### src/rtl/router_port_arbiter_if.sv
// Handshake bundle between the input queues, the port arbiter and the
// downstream terminal consumer. The master side is the arbiter.
interface router_port_arbiter_if #(
  parameter int N_IN   = 4,
  parameter int PCK_SZ = 40
);
  logic [N_IN-1:0][PCK_SZ-1:0] in_data;
  logic [N_IN-1:0]             in_pndng;
  logic [N_IN-1:0]             in_pop;
  logic [PCK_SZ-1:0]           out_data;
  logic                        out_pndng;
  logic                        out_pop;

  modport master (
    input  in_data, in_pndng, out_pop,
    output in_pop, out_data, out_pndng
  );

  modport slave (
    output in_data, in_pndng, out_pop,
    input  in_pop, out_data, out_pndng
  );
endinterface

### src/rtl/router_port_arbiter.sv
// Output-port scheduler: filters input heads on destination, grants one
// matching input per cycle round-robin into a one-entry output stage, and
// flags a stall when the held packet is not consumed within TIMEOUT cycles.
module router_port_arbiter #(
  parameter int N_IN    = 4,
  parameter int PCK_SZ  = 40,
  parameter int DST_MSB = 31,
  parameter int DST_LSB = 26,
  parameter int PORT_ID = 0,
  parameter int TIMEOUT = 128
) (
  input  logic                      clk,
  input  logic                      reset,
  router_port_arbiter_if.master     bus,
  output logic [$clog2(N_IN)-1:0]   last_grant,
  output logic                      stall
);

  localparam int GW    = $clog2(N_IN);
  localparam int CW    = $clog2(TIMEOUT + 1);
  localparam int DST_W = DST_MSB - DST_LSB + 1;

  typedef enum logic [1:0] {
    EMPTY   = 2'd0,
    FULL    = 2'd1,
    STALLED = 2'd2
  } state_t;

  state_t            state_q;
  logic [GW-1:0]     rr_q;
  logic [CW-1:0]     wait_cnt_q;
  logic [PCK_SZ-1:0] out_data_q;
  logic              out_pndng_q;
  logic [GW-1:0]     last_grant_q;
  logic              stall_q;

  logic [N_IN-1:0]   req;
  logic              found;
  logic [GW-1:0]     win_d;
  logic [GW-1:0]     rr_d;
  logic              load;
  logic [N_IN-1:0]   in_pop_d;

  // Destination filter, rotating priority scan from rr_q, and pop strobe.
  always_comb begin
    int unsigned idx;
    req      = '0;
    found    = 1'b0;
    win_d    = '0;
    idx      = 0;
    in_pop_d = '0;
    for (int unsigned i = 0; i < N_IN; i++) begin
      req[i] = bus.in_pndng[i] &&
               (bus.in_data[i][DST_MSB:DST_LSB] == DST_W'(PORT_ID));
    end
    for (int unsigned k = 0; k < N_IN; k++) begin
      idx = int'(rr_q) + k;
      if (idx >= N_IN) idx = idx - N_IN;
      if (!found && req[idx]) begin
        found = 1'b1;
        win_d = GW'(idx);
      end
    end
    rr_d = (win_d == GW'(N_IN - 1)) ? '0 : win_d + GW'(1);
    load = found && (state_q == EMPTY || bus.out_pop);
    if (load && reset) in_pop_d[win_d] = 1'b1;
  end

  // Output stage FSM with registered outputs and the hold watchdog.
  always_ff @(posedge clk or negedge reset) begin
    if (!reset) begin
      state_q      <= EMPTY;
      rr_q         <= '0;
      wait_cnt_q   <= '0;
      out_data_q   <= '0;
      out_pndng_q  <= 1'b0;
      last_grant_q <= '0;
      stall_q      <= 1'b0;
    end else begin
      if (load) begin
        state_q      <= FULL;
        out_data_q   <= bus.in_data[win_d];
        out_pndng_q  <= 1'b1;
        last_grant_q <= win_d;
        rr_q         <= rr_d;
        wait_cnt_q   <= '0;
        stall_q      <= 1'b0;
      end else begin
        case (state_q)
          FULL, STALLED: begin
            if (bus.out_pop) begin
              state_q     <= EMPTY;
              out_pndng_q <= 1'b0;
              stall_q     <= 1'b0;
            end else if (state_q == FULL) begin
              // Stall is raised on the same edge the count reaches TIMEOUT.
              if (wait_cnt_q != CW'(TIMEOUT)) wait_cnt_q <= wait_cnt_q + CW'(1);
              if (wait_cnt_q == CW'(TIMEOUT - 1)) begin
                state_q <= STALLED;
                stall_q <= 1'b1;
              end
            end
          end
          default: state_q <= EMPTY;
        endcase
      end
    end
  end

  assign bus.in_pop    = in_pop_d;
  assign bus.out_data  = out_data_q;
  assign bus.out_pndng = out_pndng_q;
  assign last_grant    = last_grant_q;
  assign stall         = stall_q;

endmodule

### src/flat_wrapper.sv
// flat-port wrapper written by rule: the top's interface ports become plain ports
module router_port_arbiter_flat 
#(
  parameter int N_IN    = 4,
  parameter int PCK_SZ  = 40,
  parameter int DST_MSB = 31,
  parameter int DST_LSB = 26,
  parameter int PORT_ID = 0,
  parameter int TIMEOUT = 128
)
  (clk, reset, last_grant, stall, bus_in_data, bus_in_pndng, bus_out_pop, bus_in_pop, bus_out_data, bus_out_pndng);
  router_port_arbiter_if #(.N_IN(N_IN), .PCK_SZ(PCK_SZ)) bus_i ();
  input  logic clk;
  input  logic reset;
  output logic [$clog2(N_IN)-1:0] last_grant;
  output logic stall;
  input wire logic [$bits(bus_i.in_data)-1:0] bus_in_data;
  input wire logic [$bits(bus_i.in_pndng)-1:0] bus_in_pndng;
  input wire logic [$bits(bus_i.out_pop)-1:0] bus_out_pop;
  output wire logic [$bits(bus_i.in_pop)-1:0] bus_in_pop;
  output wire logic [$bits(bus_i.out_data)-1:0] bus_out_data;
  output wire logic [$bits(bus_i.out_pndng)-1:0] bus_out_pndng;
  assign bus_i.in_data = bus_in_data;
  assign bus_i.in_pndng = bus_in_pndng;
  assign bus_i.out_pop = bus_out_pop;
  assign bus_in_pop = bus_i.in_pop;
  assign bus_out_data = bus_i.out_data;
  assign bus_out_pndng = bus_i.out_pndng;
  router_port_arbiter #(.N_IN(N_IN), .PCK_SZ(PCK_SZ), .DST_MSB(DST_MSB), .DST_LSB(DST_LSB), .PORT_ID(PORT_ID), .TIMEOUT(TIMEOUT)) u_core (.clk(clk), .reset(reset), .bus(bus_i), .last_grant(last_grant), .stall(stall));
endmodule
### config.mk
export PLATFORM = ihp-sg13g2
export DESIGN_NAME = router_port_arbiter_flat
export DESIGN_NICKNAME = d
export VERILOG_FILES = /design/src/rtl/router_port_arbiter_if.sv /design/src/rtl/router_port_arbiter.sv /design/src/flat_wrapper.sv
export SDC_FILE = /design/constraint.sdc
export NUM_CORES = 1
export LEC_CHECK = 0
export BUFFER_PORTS_ARGS = -buffer_cell sg13g2_buf_4
export CAP_MARGIN = 20
export CORE_UTILIZATION = 51
export DETAILED_ROUTE_END_ITERATION = 10
export PLACE_DENSITY = 0.88
export SLEW_MARGIN = 30
export SYNTH_ARGS = -nofsm -noshare
export SYNTH_HDL_FRONTEND = slang
export SYNTH_SLANG_ARGS = --single-unit
### constraint.sdc
create_clock -name clk -period 5.01 [get_ports clk]
set_input_delay 1.002 -clock clk [delete_from_list [all_inputs] [get_ports clk]]
set_output_delay 1.002 -clock clk [all_outputs]
set_load 0.01 [all_outputs]
==> flow_summary.yaml, run 1 <==
status:
  outcome: "finished clean"
timing:
  max_freq_mhz: 296
  finalHoldViolCount: 0
  layout_min_cycle_time_ns: 3.37
  worst_pin_slew_ns: 0.411
  fin_tns_setup_ns: 0
  worst_slack_ns: 1.64
  rsz0062_at_grt: "false"
  period_share: 0.673
  drv_slew: 0
  drv_fanout: 0
  hold_slack_ns: 0.279
  setup_violations: 0
  maxSlewHeadroom: 0.836
  skew_ns: 0.00633
die:
  ios: 215
  nWellTaps: 0
  die_height_microns: 146
  coreArea_sq_um: 12200
  initial_core_util: 0.521
  num_rows: 29
  dieArea_sq_um: 21500
  die_x_microns: 146
setup_path:
  crit_slowest_cell: "nor3_1"
  worst_ep_arrival_time_ns: 2.37
  setup.worst_path.class: "primary input to primary output"
  rr_worst_depth: 9
  critPathLaunchType: "primary input"
  max_stage_delay_ns: 0.39
  path_cells: "buf_4 > nor4_1 > and3_1 > a22oi_1 > nor3_1 > and4_1 > buf_4"
  critPathMaxFanout: 6
  endpoint_kind: "primary output"
  cpMostUsedCell: "buf_4"
  cp.required_ns: 4.01
placed_design:
  gp_congestion: 0.609
  portBuffers: 214
  preCtsSetupSlack_ns: 1.63
  place_hpwl_microns: 16700
  postPlaceCellArea_sq_um: 9400
  dp.cells: 635
drt:
  drt_iter0_markers: 167
  drc: 0
  routed_wl_microns: 19100
  vias: 3919
  first_pass_iters: 4
  metal3_length_microns: 8610
  top_layer_used: "Metal4"
  drtAntennaViolNets: 0
  wl_per_cell_microns: 29.7
  wl_metal2_microns: 9920
  vias_per_cell: 6.09
  route.metal4.wl_microns: 593
min_path:
  hold_path_class: "flip-flop to flip-flop"
  min_path_cells: 1
grt:
  grt_pass1_vias: 4125
  grt_usage: 0.119
  grt_pass1_wl_microns: 28600
  grt_overflow: 0
  antenna_found_initial: 0
  grt_max_degree: 9
power_and_ir_drop:
  ir_drop_mv: 2.91
  sw_frac_of_total: 0.204
  p_int_w: 0.000999
  powerDensity_nw_per_um2: 132
  clkPwrFrac: 0.123
  switchingPower_w: 0.000255
  p_comb_frac: 0.260
  p_leak_nw: 252
  seq_power_share: 0.617
layout:
  num_antenna_cells: 0
  nNetsFinal: 813
  drive_above_1_share: 0.354
  final_cells: 644
  area_growth_pct: 50.4
  final_cell_area_sq_um: 9530
cts:
  clk_latency_ns: 0.23
  cts_made_buffers: 9
  h-tree-depth: 3
  cts-root-buf: "buf_4"
  cts_resized: 0
  clk_pin_slew_worst_paths_ns: 0.05
  cts_hold_buf: 0
  cts_tree: "done"
  cts_num_sinks: 56
  clockBufferDepth: 2
  postCtsSetupRepairBufs: 0
logic_synthesis:
  synth.avg_cell_area_sq_um: 15.8
  synth_seq_area_share: 0.433
  yosysTopAreaCell: "dfrbpq_1"
  synth_warnings: 1
  synth_area_leaders: "dfrbpq_1, a22oi_1, and2_1"
  synth_top_area_frac: 0.433
  netlist_area_sq_um: 6340
  synthesis.nets: 567
  synth.distinct_cells: 32
  synth_seq_cells: 56
  syn_inst: 400
job:
  maxCapViolCount: 0
[logic make-up after synthesis]
family	Yosys count	synth area share
and+or+nand+nor	176	0.252
AOI/OAI and AO/OA	119	0.221
DFF	56	0.433
buffers and inverters	41	0.0759
xor gates and xnor gates	8	0.0183
[power by group through the flow]
stage / sequential [W] / combinational, W / clock [W]
2_1_floorplan: 0.000789 / 0.0000840 / 0
3_3_place_gp: 0.000778 / 0.000318 / 0
3_5_place_dp: 0.000781 / 0.000325 / 0
4_1_cts: 0.000775 / 0.000326 / 0.000157
5_1_grt: 0.000784 / 0.000348 / 0.000172
6_report: 0.000775 / 0.000326 / 0.000154
[synth_stat cells]
library cell / instances
a21o_1: 4
a21oi_1: 5
a221oi_1: 34
a22oi_1: 68
and2_1: 74
and3_1: 2
and4_1: 4
buf_1: 18
buf_16: 3
buf_2: 9
buf_4: 4
buf_8: 2
dfrbpq_1: 56
inv_1: 5
nand2_1: 7
nand2_2: 1
nand2b_1: 2
nand3_1: 8
nand4_1: 3
nor2_1: 53
nor2_2: 1
nor2b_1: 3
nor3_1: 3
nor3_2: 1
nor4_1: 6
nor4_2: 2
o21ai_1: 8
or2_1: 1
or3_1: 1
or4_1: 4
xnor2_1: 4
xor2_1: 4
[per-layer routing]
layer / global-route usage / vias to the layer above
Metal2: 0.289 / 1818
Metal3: 0.191 / 83
Metal4: 0.00756 / 0
Metal5: 0 / -
Metal1: - / 2018
[placed cells by master, fill, tap and decap left out, drive strengths merged, types with 8 or more instances in the layout]
master and n:
dfrbpq 56, nor2 54, nand3 8, buf 280
nor4 8, a22oi 68, nand2 8, o21ai 8
and2 74, a221oi 34
[sequential cells by signal (all words and copies together) (netlist names)]
name / flops
u_core.state_q: 2
u_core.bus.out_data: 40
u_core.rr_q: 2
u_core.bus.out_pndng: 1
u_core.wait_cnt_q: 8
u_core.stall: 1
u_core.last_grant: 2
[worst paths after layout]
kind                                              start                       to  slack [ns]
worst max-delay path                    bus_in_data[71]            bus_in_pop[3]        1.64
worst min-delay path            u_core.bus.out_data[28]  u_core.bus.out_data[28]        0.28
worst max register to register           u_core.rr_q[1]  u_core.bus.out_data[12]        2.89
worst min register to register  u_core.bus.out_data[28]  u_core.bus.out_data[28]        0.28
max in group asynchronous                         reset  u_core.bus.out_data[26]        2.83
min in group asynchronous                         reset     u_core.last_grant[1]        0.98
[critical path, delay by kind of cell]
kind	cells	cell delay [ns]
AOI/OAI and AO/OA	1	0.15
and+or+nand+nor	4	1.06
buffers and inverters	2	0.16
[stage by stage]
| step | util | total power (W) |
|---|---|---|
| floorplan | - | 0.000873 |
| global placement | 0.774 | 0.00110 |
| detailed placement | 0.774 | 0.00111 |
| CTS | 0.784 | 0.00126 |
| global route | 0.784 | 0.00130 |
| finish | 0.784 | 0.00125 |
[layout make-up]
cell class	instances	area, sq um
clock buffers	9	131
inverters	5	27.2
repair buffers	271	3520
flip-flops and latches	56	2740
fillers	514	2620
multi-input cells	303	3110
(Power assumes the default switching activity.)
==> run 2, diff against run 1 <==
ABC_AREA = 1   (was unset)
CORE_UTILIZATION = 49   (was 51)
PLACE_DENSITY = 0.82   (was 0.88)
clock period = 3.25 ns   (was 5.01 ns; I/O delays follow)
==> run 2 against run 1 <==
Effect of this change:
- synthesized cell count up 35%
- non-clock buffer count is 8 lower
- largest cell class is now multi-input combinational cells
- highest routed layer is now Metal5
- final area up 9.8%
- cell count rose by 21%
==> flow_summary.yaml, run 2 <==
setup_path:
  cp.required_ns: 2.60
  worst_ep_arrival_time_ns: 2.10
  path_delay_family: "simple AND/OR/NAND/NOR gates"
  critPathLaunchType: "primary input"
  setup.worst_path.class: "primary input to primary output"
  crit_slowest_cell: "nor2_2"
  endpoint_kind: "primary output"
  r2r_setup_slack_ns: 0.87
  critPathMaxFanout: 8
  crit_buf_inv: 5
  max_stage_delay_ns: 0.19
  cpMostUsedCell: "nand2_2"
  path_cells: "buf_4 > inv_1 > nand2_1 > nor2_2 > nand3_1 > nand2_2 > nor2_1 > nor2_1 > nand2_2 > nand3_1 > nand2_2 > buf_1 > nor2_2 > inv_2 > nor3_1 > buf_4"
logic_synthesis:
  yosysTopAreaCell: "dfrbpq_1"
  netlist_area_sq_um: 7350
  synth_area_leaders: "dfrbpq_1, nand3_1, nand2_1"
  synth_top_area_frac: 0.373
  syn_inst: 541
  synth.distinct_cells: 27
  synthFlopType: "dfrbpq_1"
  synthesis.nets: 708
  synth.avg_cell_area_sq_um: 13.6
  synth_warnings: 1
  synth.most_common_cell: "nand3_1"
  synth_common_cells: "nand3_1, nand2_1, dfrbpq_1, nor2_1, nand2_2"
  synth_seq_cells: 56
  synth_seq_area_share: 0.373
drt:
  vias_per_cell: 5.45
  drt_iter0_markers: 213
  wl_per_cell_microns: 26.5
  routed_wl_microns: 20700
  vias: 4253
  drc: 0
  first_pass_iters: 4
  drtAntennaViolNets: 0
cts:
  cts_resized: 0
  clockBufferDepth: 2
  clk_latency_ns: 0.24
  postCtsSetupRepairBufs: 0
  cts_hold_buf: 0
  clk_pin_slew_worst_paths_ns: 0.05
  cts-root-buf: "buf_4"
  cts_tree: "done"
  cts_made_buffers: 9
  h-tree-depth: 3
  cts_num_sinks: 56
timing:
  skew_ns: 0.00450
  fin_tns_setup_ns: 0
  maxSlewHeadroom: 0.896
  max_freq_mhz: 364
  setup_violations: 0
  rsz0062_at_grt: "false"
  worst_pin_slew_ns: 0.261
  period_share: 0.845
  drv_fanout: 0
  worst_slack_ns: 0.505
  finalHoldViolCount: 0
  drv_slew: 0
  layout_min_cycle_time_ns: 2.75
placed_design:
  portBuffers: 214
  preCtsSetupSlack_ns: 0.518
  gp_congestion: 0.621
  place_hpwl_microns: 18000
power_and_ir_drop:
  ir_drop_mv: 5.64
  powerDensity_nw_per_um2: 273
  p_leak_nw: 350
die:
  die_height_microns: 157
  die_x_microns: 157
  nWellTaps: 0
  initial_core_util: 0.498
  ios: 215
  dieArea_sq_um: 24800
  coreArea_sq_um: 14700
  num_rows: 32
layout:
  mostFrequentLayoutCells: "buf_4, nand3_1, nand2_1"
  finalCoreUtilization: 0.710
  num_antenna_cells: 0
  layout_commonest_cell: "buf_4"
  nNetsFinal: 950
  largest_register_ff_count: 40
  area_growth_pct: 42.5
  drive_above_1_share: 0.429
grt:
  grt_pass1_wl_microns: 31200
  grt_max_degree: 9
  grt_usage: 0.112
  grt_overflow: 0
  grt_pass1_vias: 4570
  antenna_found_initial: 0
job:
  maxCapViolCount: 0
status:
  outcome: "finished clean"
min_path:
  hold_path_class: "flip-flop to flip-flop"
## run 2: changes by cell type after synthesis, sizes merged, moves of 27 or more
| cell | previous run | this run |
|---|---|---|
| nand3 | 8 | 99 |
| nor2b | 3 | 56 |
| and2 | 74 | 0 |
| nand2 | 8 | 98 |
| a221oi | 34 | 0 |
| a22oi | 68 | 0 |
| nor2 | 54 | 87 |
| inv | 5 | 32 |
## run 2: final cells by class
| class | instances | area [sq um] |
|---|---|---|
| clock buffers | 9 | 131 |
| flip-flops and latches | 56 | 2740 |
| fillers | 735 | 4270 |
| multi-input cells | 421 | 3950 |
| inverters | 32 | 187 |
| repair buffers | 263 | 3460 |
## run 2: final timing paths
path	cells past startpoint	startpoint	end
worst max register to register	18	u_core.rr_q[0]	u_core.bus.out_data[22]
min in group asynchronous	1	reset	u_core.bus.out_data[0]
worst max-delay path	16	bus_in_data[106]	bus_in_pop[3]
worst min-delay path	1	u_core.bus.out_data[29]	u_core.bus.out_data[29]
max in group asynchronous	4	reset	u_core.state_q[0]
worst min register to register	1	u_core.bus.out_data[29]	u_core.bus.out_data[29]
## run 2: routing by layer
| layer | up-vias | routed length (microns) | track usage |
|---|---|---|---|
| Metal5 | - | 8 | 0 |
| Metal4 | 2 | 519 | 0.00369 |
| Metal3 | 97 | 9140 | 0.178 |
| Metal2 | 1874 | 11000 | 0.278 |
| Metal1 | 2280 | - | - |
## run 2: kinds of logic after synthesis
kind of cell,Yosys count,share of synthesized area
xor gates and xnor gates,4,0.00790
AOI/OAI and AO/OA,37,0.0484
buffers and inverters,64,0.0894
and+or+nand+nor,380,0.481
DFF,56,0.373
## run 2: stage by stage
stage / instances / area, sq um / hold WS (ns) / total power (W)
after floorplan: 541 / 7350 / 0.280 / 0.00210
after global placement: 772 / 10300 / 0.270 / 0.00259
after detailed placement: 772 / 10300 / 0.271 / 0.00263
after CTS: 781 / 10500 / 0.286 / 0.00287
after global routing: 781 / 10500 / 0.295 / 0.00302
final: 781 / 10500 / 0.282 / 0.00286
## run 2: worst reg2reg max path: stages, from the launching register on
cell and delay, ns:
dfrbpq_1 0.30, inv_4 0.06, buf_1 0.13, nand3_1 0.09, inv_1 0.04, nor2_1 0.09, nand2_1 0.08, nand2_2 0.06
nand3_1 0.08, nand2_1 0.06, nand2_2 0.13, buf_1 0.16, nor2_2 0.19, buf_1 0.25, buf_1 0.29, nand2_1 0.10
nand2_1 0.07, nor3_2 0.05, nor2_2 0.04
## run 2: where the power goes
| group | internal (W) | switching, W | total [W] |
|---|---|---|---|
| clock | 0.000102 | 0.000141 | 0.000244 |
| combinational | 0.000604 | 0.000614 | 0.00122 |
| sequential | 0.00129 | 0.000109 | 0.00140 |
| total | 0.00199 | 0.000864 | 0.00286 |
